`src/rtl/rle_index_pkg.sv`:
```
// Shared types and helpers for the run-length index decoder.
//   state_t   : decoder word-class state (LIT_FIRST / LIT / RUN)
//   is_escape : true when the low `width` bits of a word are all ones
package rle_index_pkg;

  typedef enum logic [1:0] {
    ST_LIT_FIRST = 2'b00,
    ST_LIT       = 2'b01,
    ST_RUN       = 2'b10
  } state_t;

  // Widest stream word is_escape can inspect.
  localparam int MAX_W = 64;

  function automatic logic is_escape(input logic [MAX_W-1:0] word, input int unsigned width);
    logic [MAX_W-1:0] mask;
    mask = (width >= MAX_W) ? '1 : ((MAX_W'(1) << width) - MAX_W'(1));
    return (word & mask) == mask;
  endfunction

endpackage

```
`src/rtl/rle_index_decoder_sample_edge_detect.sv`:
```
// Masked change detector for literal samples.
// Keeps the last literal seen and reports, one cycle after the accepting
// edge, the index and value of any literal whose masked bits differ from it.
//   clk, rst_n     : clock, async active-low reset
//   i_clear        : synchronous restart (same effect as reset)
//   i_lit_strobe   : an accepted literal word is on i_sample this cycle
//   i_sample       : literal value
//   i_edge_mask    : bits that take part in the compare
//   i_index        : index of this literal (pre-increment count)
//   o_edge_valid   : one-cycle pulse on a detected change
//   o_edge_index   : index of the changing literal (held)
//   o_edge_sample  : value of the changing literal (held)
module sample_edge_detect #(
  parameter int SAMPLE_W = 16,
  parameter int INDEX_W  = 48
) (
  input  logic                clk,
  input  logic                rst_n,
  input  logic                i_clear,
  input  logic                i_lit_strobe,
  input  logic [SAMPLE_W-1:0] i_sample,
  input  logic [SAMPLE_W-1:0] i_edge_mask,
  input  logic [INDEX_W-1:0]  i_index,
  output logic                o_edge_valid,
  output logic [INDEX_W-1:0]  o_edge_index,
  output logic [SAMPLE_W-1:0] o_edge_sample
);

  logic [SAMPLE_W-1:0] r_last_lit;
  logic                r_have_prev;
  logic                r_edge_valid;
  logic [INDEX_W-1:0]  r_edge_index;
  logic [SAMPLE_W-1:0] r_edge_sample;
  logic                w_edge;

  // The first literal after a restart has nothing to compare against.
  assign w_edge = i_lit_strobe & r_have_prev & (|((i_sample ^ r_last_lit) & i_edge_mask));

  always_ff @(posedge clk or negedge rst_n) begin
    if (!rst_n) begin
      r_last_lit    <= '0;
      r_have_prev   <= 1'b0;
      r_edge_valid  <= 1'b0;
      r_edge_index  <= '0;
      r_edge_sample <= '0;
    end else if (i_clear) begin
      r_last_lit    <= '0;
      r_have_prev   <= 1'b0;
      r_edge_valid  <= 1'b0;
      r_edge_index  <= '0;
      r_edge_sample <= '0;
    end else begin
      r_edge_valid <= w_edge;
      if (w_edge) begin
        r_edge_index  <= i_index;
        r_edge_sample <= i_sample;
      end
      if (i_lit_strobe) begin
        r_last_lit  <= i_sample;
        r_have_prev <= 1'b1;
      end
    end
  end

  assign o_edge_valid  = r_edge_valid;
  assign o_edge_index  = r_edge_index;
  assign o_edge_sample = r_edge_sample;

endmodule

```
`src/rtl/rle_index_decoder.sv`:
```
// Run-length-compressed sample stream decoder.
// Tracks the absolute expanded-sample index of the stream, flags index
// wrap (sticky), and reports masked value changes on literal samples.
// A literal equal to the previous word announces a run; the following word
// is then a count. An all-ones count continues the run with another count.
//   clk, rst_n      : clock, async active-low reset
//   i_clear         : synchronous restart, wins over i_sample_strobe
//   i_sample        : stream word (literal or run count)
//   i_sample_strobe : accept i_sample this cycle
//   i_edge_mask     : bits participating in edge detection
//   o_index         : expanded-sample count after the last accepted word
//   o_index_wrap    : sticky carry-out of the index adder
//   o_edge_valid    : one-cycle change pulse
//   o_edge_index    : index of the sample that changed
//   o_edge_sample   : literal value that caused the change
module rle_index_decoder
  import rle_index_pkg::*;
#(
  parameter int SAMPLE_W = 16,
  parameter int INDEX_W  = 48
) (
  input  logic                clk,
  input  logic                rst_n,
  input  logic                i_clear,
  input  logic [SAMPLE_W-1:0] i_sample,
  input  logic                i_sample_strobe,
  input  logic [SAMPLE_W-1:0] i_edge_mask,
  output logic [INDEX_W-1:0]  o_index,
  output logic                o_index_wrap,
  output logic                o_edge_valid,
  output logic [INDEX_W-1:0]  o_edge_index,
  output logic [SAMPLE_W-1:0] o_edge_sample
);

  state_t              r_state;
  state_t              w_state_nxt;
  logic [SAMPLE_W-1:0] r_last_word;
  logic [INDEX_W-1:0]  r_index;
  logic                r_index_wrap;
  logic                w_accept;
  logic                w_is_lit;
  logic [INDEX_W-1:0]  w_add;
  logic [INDEX_W:0]    w_sum;

  assign w_accept = i_sample_strobe & ~i_clear;

  always_ff @(posedge clk or negedge rst_n) begin
    if (!rst_n)        r_state <= ST_LIT_FIRST;
    else if (i_clear)  r_state <= ST_LIT_FIRST;
    else if (w_accept) r_state <= w_state_nxt;
  end

  // Word classification and next state. The unused encoding falls back to
  // literal handling and restarts in LIT_FIRST.
  always_comb begin
    w_state_nxt = ST_LIT_FIRST;
    w_is_lit    = 1'b1;
    w_add       = INDEX_W'(1);
    case (r_state)
      ST_LIT_FIRST: w_state_nxt = ST_LIT;
      ST_LIT:       w_state_nxt = (i_sample == r_last_word) ? ST_RUN : ST_LIT;
      ST_RUN: begin
        w_is_lit    = 1'b0;
        w_add       = INDEX_W'(i_sample);
        w_state_nxt = is_escape(MAX_W'(i_sample), SAMPLE_W) ? ST_RUN : ST_LIT_FIRST;
      end
      default:      w_state_nxt = ST_LIT_FIRST;
    endcase
  end

  // One extra bit captures the carry for the wrap flag.
  assign w_sum = {1'b0, r_index} + {1'b0, w_add};

  always_ff @(posedge clk or negedge rst_n) begin
    if (!rst_n) begin
      r_index      <= '0;
      r_index_wrap <= 1'b0;
      r_last_word  <= '0;
    end else if (i_clear) begin
      r_index      <= '0;
      r_index_wrap <= 1'b0;
      r_last_word  <= '0;
    end else if (w_accept) begin
      r_index      <= w_sum[INDEX_W-1:0];
      r_index_wrap <= r_index_wrap | w_sum[INDEX_W];
      r_last_word  <= i_sample;
    end
  end

  sample_edge_detect #(
    .SAMPLE_W (SAMPLE_W),
    .INDEX_W  (INDEX_W)
  ) u_edge (
    .clk           (clk),
    .rst_n         (rst_n),
    .i_clear       (i_clear),
    .i_lit_strobe  (w_accept & w_is_lit),
    .i_sample      (i_sample),
    .i_edge_mask   (i_edge_mask),
    .i_index       (r_index),
    .o_edge_valid  (o_edge_valid),
    .o_edge_index  (o_edge_index),
    .o_edge_sample (o_edge_sample)
  );

  assign o_index      = r_index;
  assign o_index_wrap = r_index_wrap;

endmodule

```
`config.mk`:
```
export PLATFORM = ihp-sg13g2
export DESIGN_NAME = rle_index_decoder
export DESIGN_NICKNAME = d
export VERILOG_FILES = /design/src/rtl/rle_index_pkg.sv /design/src/rtl/rle_index_decoder_sample_edge_detect.sv /design/src/rtl/rle_index_decoder.sv
export SDC_FILE = /design/constraint.sdc
export NUM_CORES = 1
export LEC_CHECK = 0
export BUFFER_PORTS_ARGS = -buffer_cell sg13g2_buf_4
export CAP_MARGIN = 20
export CELL_PAD_IN_SITES_DETAIL_PLACEMENT = 0
export CELL_PAD_IN_SITES_GLOBAL_PLACEMENT = 1
export CORE_ASPECT_RATIO = 0.6
export CORE_UTILIZATION = 50
export CTS_BUF_LIST = sg13g2_buf_4 sg13g2_buf_8
export CTS_CLUSTER_DIAMETER = 60
export DETAILED_ROUTE_END_ITERATION = 10
export GPL_ROUTABILITY_DRIVEN = 0
export PLACE_DENSITY_LB_ADDON = 0.05
export REMOVE_ABC_BUFFERS = 1
export SYNTH_ARGS = -nofsm -noshare
export SYNTH_HDL_FRONTEND = slang
export SYNTH_SLANG_ARGS = --single-unit
export TNS_END_PERCENT = 30
```
`constraint.sdc`:
```
create_clock -name clk -period 5.9 [get_ports clk]
set_input_delay 1.18 -clock clk [delete_from_list [all_inputs] [get_ports clk]]
set_output_delay 1.18 -clock clk [all_outputs]
set_load 0.03 [all_outputs]
```
==> results of run 1 <==
routing by layer:
| metal | global-route usage | up-vias | share of wire |
|---|---|---|---|
| Metal2 | 0.224 | 3228 | 0.50 |
| Metal3 | 0.180 | 46 | 0.50 |
| Metal5 | 0 | - | 0 |
| Metal4 | 0 | 0 | 0.0062 |
| Metal1 | - | 3718 | - |
final cells by class:
type / count / area, sq um
Fill cell: 1527 / 11100
Inverter: 25 / 136
Clock inverter: 11 / 59.9
Timing Repair Buffer: 261 / 2980
Clock buffer: 49 / 1160
Multi-Input combinational cell: 677 / 6760
Sequential cell: 149 / 7300
per-stage QoR:
stage | setup WS, ps | cells | utilization | hold WS (ps) | power (mW)
CTS | 2400 | 1172 | 0.624 | 297 | 2.50
global route | 2180 | 1172 | 0.624 | 313 | 2.57
finish | 2420 | 1172 | 0.624 | 293 | 2.50
floorplan | 1850 | 851 | - | 272 | 1.47
detailed placement | 2080 | 1112 | 0.583 | 289 | 1.56
global placement | 2240 | 1112 | 0.583 | 286 | 1.56
path summary, 6_finish.rpt:
check | to | cells after the start
min | u_edge.o_edge_index[9] | 2
max | o_index[35] | 14
min reg2reg | u_edge.o_edge_index[9] | 2
max reg2reg | o_index[35] | 15
max in group asynchronous | u_edge.r_last_lit[5] | 6
min in group asynchronous | u_edge.o_edge_index[39] | 1
cell usage after synthesis:
library cell and n:
a21o_1 9, a21oi_1 53, a21oi_2 3, a221oi_1 2, a22oi_1 23, and2_1 11, and3_1 12, and4_1 4
buf_1 66, buf_2 7, buf_4 5, buf_8 6, dfrbpq_1 149, inv_1 25, mux2_1 14, nand2_1 122
nand2b_1 51, nand3_1 22, nand3b_1 30, nand4_1 15, nor2_1 62, nor2_2 1, nor2b_1 16, nor3_1 10
nor3_2 1, nor4_1 2, nor4_2 3, o21ai_1 113, or2_1 9, or3_1 10, xnor2_1 41, xor2_1 38
worst max-delay path: stages:
cell	delay (ps)
buf_4	70
nand3b_1	180
a22oi_1	190
o21ai_1	70
a22oi_1	230
a21oi_2	130
nor4_2	160
o21ai_1	110
a21o_1	210
nor4_2	280
nand4_1	400
buf_1	230
or3_1	160
a21oi_1	70
power by group through the flow:
stage	sequential, mW	combinational [mW]	clock, mW
after floorplan	1.42	0.0509	0
after global placement	1.41	0.142	0
after detailed placement	1.41	0.142	0
after CTS	1.40	0.143	0.956
after global routing	1.40	0.156	1.01
final	1.40	0.142	0.951
kinds of logic (layout without fill, tap and decap cells):
kind of cell | Yosys count | after routing | synth area share
simple gates | 381 | 381 | 0.228
xor+xnor | 79 | 79 | 0.0767
flops | 149 | 149 | 0.488
mux | 14 | 14 | 0.0170
buf+inv | 109 | 346 | 0.0597
compound gates | 203 | 203 | 0.130
registers in the layout, summed over array words and instances, names as in the netlist:
signal and count:
o_index_wrap 1, u_edge.o_edge_sample 16, r_last_word 16, u_edge.o_edge_valid 1, r_state 2, o_index 48
u_edge.r_last_lit 16, u_edge.r_have_prev 1, u_edge.o_edge_index 48
==> out/qor.csv, run 1 <==
metric,value,unit
postSynthCellCount,935,
path_clk_slew,30,ps
drt_iter0_markers,243,
die-area,0.0436,sq mm
crit_fanout,8,
hpwl,24800,um
fp-row-count,35,
crit_type,input pin to register,
post-cts-setup-buffers,0,
fin_crit_sh,0.590,
ys_seq_elements,149,
wl_metal3,16200,um
drtPass1Iterations,4,
critPathRequiredTime,6080,ps
root_buffer,buf_8,
seqPwrFrac,0.562,
core-area,0.0295,sq mm
worstMarginPinSlew,509,ps
synthTopCellsByArea,"dfrbpq_1 49%, o21ai_1 6.9%, nand2_1 5.9%",
pwr_density_cell,136,mW/mm^2
drive_gt1_frac,0.176,
fmax,287,MHz
skew,8.19,ps
drc,0,
diodes,0,
slew_violations,0,
cp.arrival,3660,ps
reg2reg_from,r_state[0],
min_from,u_edge.o_edge_index[9],
drv_fanout,1,
die_h,169,um
intPower,2.07,mW
wl_metal2,16300,um
top_level_ports,150,
area_growth,23.0,%
cp-start-kind,input pin,
setup_viol,0,
fp.dieW,258,um
fin_tns_setup,0,ps
rsz0062_at_grt,no,
violations,fanout limit,
synth_top_area_share,0.488,
syn_area_per_cell,16.0,sq um
antenna_found_initial,0,
gr-usage-all-layers,0.100,
reg2reg_slack,2880,ps
finalWirelength,32600,um
port_buffers,149,
worst_setup_path_end_kind,register,
taps,0,
maxCapViolations,0,
metal4WireLength,203,um
grt_max_degree,17,
p_leak,813,nW
final-hold-violation-count,0,
ys_warn_count,1,
vias,6992,
clkSinkCount,149,
cts_made_buffers,49,
worstSkewPairLatency,310,ps
combPwrFrac,0.057,
place_area,0.0172,sq mm
ant_nets,0,
p_sw,429,uW
ir_worst_vdd,0.00373,V
ctsResizeCount,0,
cts_tree,done,
final.min_clock_period,3480,ps
ys_types,32,
syn_area,0.0149,sq mm
ctsHoldBuffers,0,
clkPwrFrac,0.381,
synth.largest_area_cell,dfrbpq_1,
fin_nets,1199,
final_cell_mix,"149 x buf_4, 149 x dfrbpq_1, 122 x nand2_1",
htree_levels,5,
synth_seq_area_share,0.488,
clockBufferDepth,3,
status,"finished, violations left",
initial_utilization,0.507,
p_sw_frac,0.172,
design_area,0.0184,sq mm
wl_per_cell,27.9,um
vias_per_cell,5.97,
worstSetupStartpoint,i_sample[6],
first_global_vias,7637,
maxSlewHeadroom,0.797,
hold_path.class,register to register,
grt_overflow,0,
grt_first_pass_wirelength,51500,um
(Power assumes the default switching activity.)
==> run 2, diff against run 1 <==
- ABC_AREA: unset -> 1
- CORE_UTILIZATION: 50 -> 40
- clock period: 5.9 -> 3.2 ns (I/O delays scaled with it)
==> out/qor.csv, run 2 <==
metric,value,unit,change
status,"finished, violations left",,
violations,fanout limit,,
maxCapViolations,0,,unchanged
top_level_ports,150,,unchanged
vias_per_cell,6.04,,+1.2%
fp-row-count,37,,+5.7%
drt_iter0_markers,272,,+12%
root_buffer,buf_8,,
synthTopCellsByArea,"dfrbpq_1 54%, o21ai_1 10%, nand2_1 8.2%",,
synth_most_common_cell,o21ai_1,,
slew_violations,0,,unchanged
cp-start-kind,input pin,,
postSynthCellCount,886,,-5.2%
fp.dieW,272,um,+5.5%
critPathRequiredTime,3380,ps,-2700 ps
vias,6790,,-2.9%
gr-usage-all-layers,0.0957,,-0.00426
drv_fanout,1,,unchanged
syn_area_per_cell,15.3,sq um,-4.5%
syn_area,0.0135,sq mm,-9.5%
utilization,0.514,,-0.110
clkSinkCount,149,,unchanged
initial_utilization,0.408,,-0.0995
htree_levels,5,,unchanged
synth_seq_area_share,0.540,,+0.0513
area_growth,26.0,%,
maxSlewHeadroom,0.819,,+0.0221
n_fill_cell,1948,,+28%
place_inst,1065,,-4.2%
fin_crit_sh,0.883,,
post-cts-setup-buffers,0,,unchanged
drtPass1Iterations,4,,unchanged
hpwl,27400,um,+10%
crit_fanout,7,,-1
final.min_clock_period,2830,ps,
ant_nets,0,,unchanged
skew,7.22,ps,-0.971 ps
p_leak,1110,nW,+36%
place_ws,132,ps,-1940 ps
die-area,0.0483,sq mm,+11%
fmax,354,MHz,
synth_top_area_share,0.540,,+0.0513
min_delay_worst_endpoint,u_edge.o_edge_sample[2],,
reg2reg_depth,21,,+6
ctsHoldBuffers,0,,unchanged
ys_top_cells_by_count,"156 x o21ai_1, 152 x nand2_1, 149 x dfrbpq_1",,
synth.largest_area_cell,dfrbpq_1,,
final-hold-violation-count,0,,unchanged
diodes,0,,unchanged
rsz0062_at_grt,no,,
pwr_density_cell,268,mW/mm^2,+97%
ys_warn_count,1,,unchanged
drive_gt1_frac,0.200,,+0.0242
finalNonFillerCells,1125,,-4.0%
ys_types,35,,+9.4%
path_clk_slew,30,ps,about the same
worst_setup_path_end_kind,register,,
grt_overflow,0,,unchanged
wl_metal3,18200,um,+13%
grt_first_pass_wirelength,53000,um,+2.8%
wl_metal2,16100,um,-1.0%
drc,0,,unchanged
hold_path.class,register to register,,
wl_per_cell,30.8,um,+10%
min_from,u_edge.o_edge_sample[2],,
core-area,0.0332,sq mm,+13%
holdPathStages,2,,unchanged
crit_type,input pin to register,,
metal4WireLength,262,um,+29%
whs,288,ps,-4.46 ps
final_cell_mix,"156 x o21ai_1, 152 x nand2_1, 149 x buf_4, 149 x dfrbpq_1, 119 x inv_1",,
setup_viol,0,,unchanged
reg2reg_slack,510,ps,-2370 ps
antenna_found_initial,0,,unchanged
clockBufferDepth,3,,unchanged
grt_max_degree,17,,unchanged
fin_nets,1152,,-3.9%
cp.arrival,3010,ps,-650 ps
first_global_vias,7408,,-3.0%
final_common_cell,o21ai_1,,
die_h,177,um,+5.0%
ys_seq_elements,149,,unchanged
reg2reg_to,o_index[44],,
ir_worst_vdd,0.00722,V,+93%
power,4.56,mW,+83%
ctsResizeCount,0,,unchanged
finalWirelength,34600,um,+6.0%
reg2reg_from,r_state[1],,
port_buffers,149,,unchanged
cts_tree,done,,
synthFlopType,dfrbpq_1,,
worstSkewPairLatency,300,ps,about the same
worstMarginPinSlew,454,ps,-55.3 ps
cts_made_buffers,49,,unchanged
taps,0,,unchanged
setup_slack,375,ps,-2050 ps
==> run 2: area by class of cell <==
class                   count  area [sq um]  area share
multi-input cells         582          5210       0.306
inverters                 113           631      0.0370
flip-flops and latches    149          7300       0.428
clock inverters            11          59.9     0.00351
clock buffers              49          1160      0.0678
repair buffers            221          2690       0.158
==> run 2: cell families (layout without fill, tap and decap cells) <==
group	after synthesis	count (layout)	synth area share
simple gates	348	348	0.219
compound gates	223	223	0.154
buf+inv	155	394	0.0749
flops	149	149	0.540
xor+xnor	10	10	0.0107
mux	1	1	0.00134
==> run 2: how the worst max path moves through the flow <==
stage / slack, ps / start / end
after global placement: 250 / i_sample[0] / o_index[44]
final: 370 / i_sample[0] / o_index[44]
after detailed placement: 130 / i_sample[0] / o_index[46]
after global routing: 130 / i_sample[0] / o_index[46]
after CTS: 460 / i_sample[0] / o_index[44]
after floorplan: -860 / i_sample_strobe / u_edge.o_edge_index[47]
==> run 2: per-layer routing <==
metal | global-route usage | vias to the layer above | part of all wire
Metal4 | 0 | 2 | 0.0076
Metal2 | 0.199 | 3190 | 0.46
Metal3 | 0.184 | 50 | 0.53
Metal1 | - | 3548 | -
Metal5 | 0 | - | 0.00038
==> run 2: where the power goes <==
group | switching, mW | total (mW) | internal, mW
clock network | 0.627 | 1.76 | 1.13
logic | 0.148 | 0.221 | 0.0732
registers | 0.0159 | 2.59 | 2.57
total | 0.791 | 4.56 | 3.77
==> run 2: metrics by stage <==
stage	TNS [ps]	area [sq um]
after floorplan	-51570	13100
after global placement	0	15800
after detailed placement	0	15800
after CTS	0	17000
after global routing	0	17000
final	0	17000
==> run 2: critical path, cell delays in order <==
cell and delay [ps]:
buf_4 90, nor3_1 60, nor2b_1 120, a21oi_1 160, o21ai_1 180, nand3_1 170
nand2_2 70, nand3_1 210, nand2_2 70, nand3_1 120, nand2_2 60, nand2_2 50
nand2_2 50, nand2_2 70, nand2_2 70, nand4_1 250, nor3_2 300, nand3_1 130
nand2_1 60, nor2b_2 90
==> run 3, diff against run 2 <==
- BUFFER_PORTS_ARGS: -buffer_cell sg13g2_buf_4 -> unset
- CORE_UTILIZATION: 40 -> 36
- DONT_BUFFER_PORTS: unset -> 1
==> out/qor.csv, run 3 (synthesized netlist as in run 2, its figures left out) <==
metric,value,unit,change
min_from,r_last_word[7],,
drt_iter0_markers,261,,-4.0%
setup_viol,0,,unchanged
drive_gt1_frac,0.0830,,-0.117
worstSkewPairLatency,310,ps,about the same
cp-start-kind,input pin,,
worstMarginPinSlew,522,ps,+67.5 ps
vias,6346,,-6.5%
crit_fanout,7,,unchanged
fin_nets,979,,-15%
top_level_ports,150,,unchanged
cts_tree,done,,
drc,0,,unchanged
place_area,0.0135,sq mm,-15%
status,"finished, violations left",,
clkSinkCount,149,,unchanged
htree_levels,5,,unchanged
p_leak,1450,nW,+31%
critPathRequiredTime,3390,ps,about the same
port_buffers,0,,-100%
rsz0062_at_grt,no,,
path_cells,nor3_1 > nor2b_1 > a21oi_1 > o21ai_1 > nand3_1 > nand2_2 > nand3_1 > nand2_2 > nand3_1 > nand2_2 > nand2_2 > nand2_2 > nand2_2 > nand2_2 > nand4_1 > nor3_2 > nand3_1 > nand2_1 > nor2b_2,,
crit_buf_inv,0,,-1
ir_worst_vdd,0.00598,V,-17%
worst_setup_path_end_kind,register,,
initial_utilization,0.368,,-0.0403
die_h,185,um,+4.3%
final_cell_mix,"156 x o21ai_1, 152 x nand2_1, 149 x dfrbpq_1",,
ant_nets,0,,unchanged
reg2reg_depth,18,,-14%
crit_path_top_delay_cell,nor3_2,,
ctsResizeCount,0,,unchanged
cts_made_buffers,49,,unchanged
wl_per_cell,37.1,um,+21%
cpLargestDelayFamily,simple AND/OR/NAND/NOR gates,,
root_buffer,buf_8,,
place_ws,212,ps,+80.4 ps
diodes,0,,unchanged
antenna_found_initial,0,,unchanged
design_area,0.0147,sq mm,-14%
hpwl,27000,um,-1.4%
violations,fanout limit,,
cpPeakStageDelay,310,ps,about the same
final.min_clock_period,2670,ps,-159 ps
grt_overflow,0,,unchanged
gr-usage-all-layers,0.0879,,-0.00785
vias_per_cell,6.67,,+10%
maxCapViolations,0,,unchanged
crit_cells,19,,-5.0%
path_clk_slew,30,ps,about the same
taps,0,,unchanged
cp.arrival,2850,ps,-160 ps
reg2reg_to,o_index[44],,
reg2reg_slack,540,ps,+30 ps
clockBufferDepth,3,,unchanged
slew_violations,0,,unchanged
fin_crit_sh,0.833,,-0.0498
fin_tns_setup,0,ps,unchanged
area_growth,8.80,%,
reg2reg_from,o_index[0],,
maxSlewHeadroom,0.792,,-0.0269
skew,7.17,ps,-0.0534 ps
drtPass1Iterations,5,,+1
ctsHoldBuffers,0,,unchanged
fp.dieW,285,um,+4.7%
crit_type,input pin to register,,
core-area,0.0368,sq mm,+11%
pwr_density_cell,304,mW/mm^2,+14%
final_common_cell,o21ai_1,,
finalWirelength,35300,um,+2.0%
fp-row-count,39,,+5.4%
die-area,0.0528,sq mm,+9.3%
drv_fanout,1,,unchanged
min_delay_worst_endpoint,r_last_word[7],,
fmax,375,MHz,+6.0%
grt_first_pass_wirelength,51400,um,-3.0%
whs,297,ps,+8.95 ps
final-hold-violation-count,0,,unchanged
n_fill_cell,2282,,+17%
holdPathStages,2,,unchanged
first_global_vias,6723,,-9.2%
crit_top_cell,nand2_2,,
post-cts-setup-buffers,0,,unchanged
hold_path.class,register to register,,
setup_slack,534,ps,+159 ps
grt_max_degree,150,,+133
run 3: cell count changes in the layout (fill, tap and decap cells not counted):
cell,change
buf_1,-27
buf_2,+3
buf_4,-149
run 3: cell type report:
cell class	count	area (sq um)	area share
Inverter	113	631	0.0429
Timing Repair Buffer	48	356	0.0242
Sequential cell	149	7300	0.496
Clock buffer	49	1160	0.0785
Multi-Input combinational cell	582	5210	0.354
Clock inverter	11	59.9	0.00407
run 3: through the flow:
stage / total power [mW] / util / cells
3_5_place_dp: 2.75 / 0.367 / 892
4_1_cts: 4.49 / 0.400 / 952
5_1_grt: 4.60 / 0.400 / 952
3_3_place_gp: 2.75 / 0.367 / 892
6_report: 4.47 / 0.400 / 952
2_1_floorplan: 2.69 / - / 844
run 3: worst max path at each step:
stage | start | endpoint
detailed placement | i_sample[0] | o_index[46]
global route | o_index[0] | o_index[46]
floorplan | i_sample_strobe | u_edge.o_edge_index[47]
global placement | i_sample[0] | o_index[45]
CTS | o_index[0] | o_index[46]
finish | i_sample[0] | o_index[44]
run 3: where the power goes:
part           internal, mW  total [mW]  switching [mW]
sequential             2.57        2.60          0.0305
clock                  1.13        1.75           0.616
combinational        0.0364       0.126          0.0896
run 3: metal layers:
layer / share of wire / GRT usage / routed length [um]
Metal2: 0.45 / 0.176 / 16000
Metal3: 0.54 / 0.174 / 19000
Metal4: 0.0067 / 0 / 238
Metal5: 0.00040 / 0 / 14
run 3: worst register-to-register path, delay by kind of cell, from the launching register on:
| family | cells | stage delay [ps] |
|---|---|---|
| AOI/OAI and AO/OA | 2 | 330 |
| DFF | 1 | 290 |
| and+or+nand+nor | 16 | 1920 |
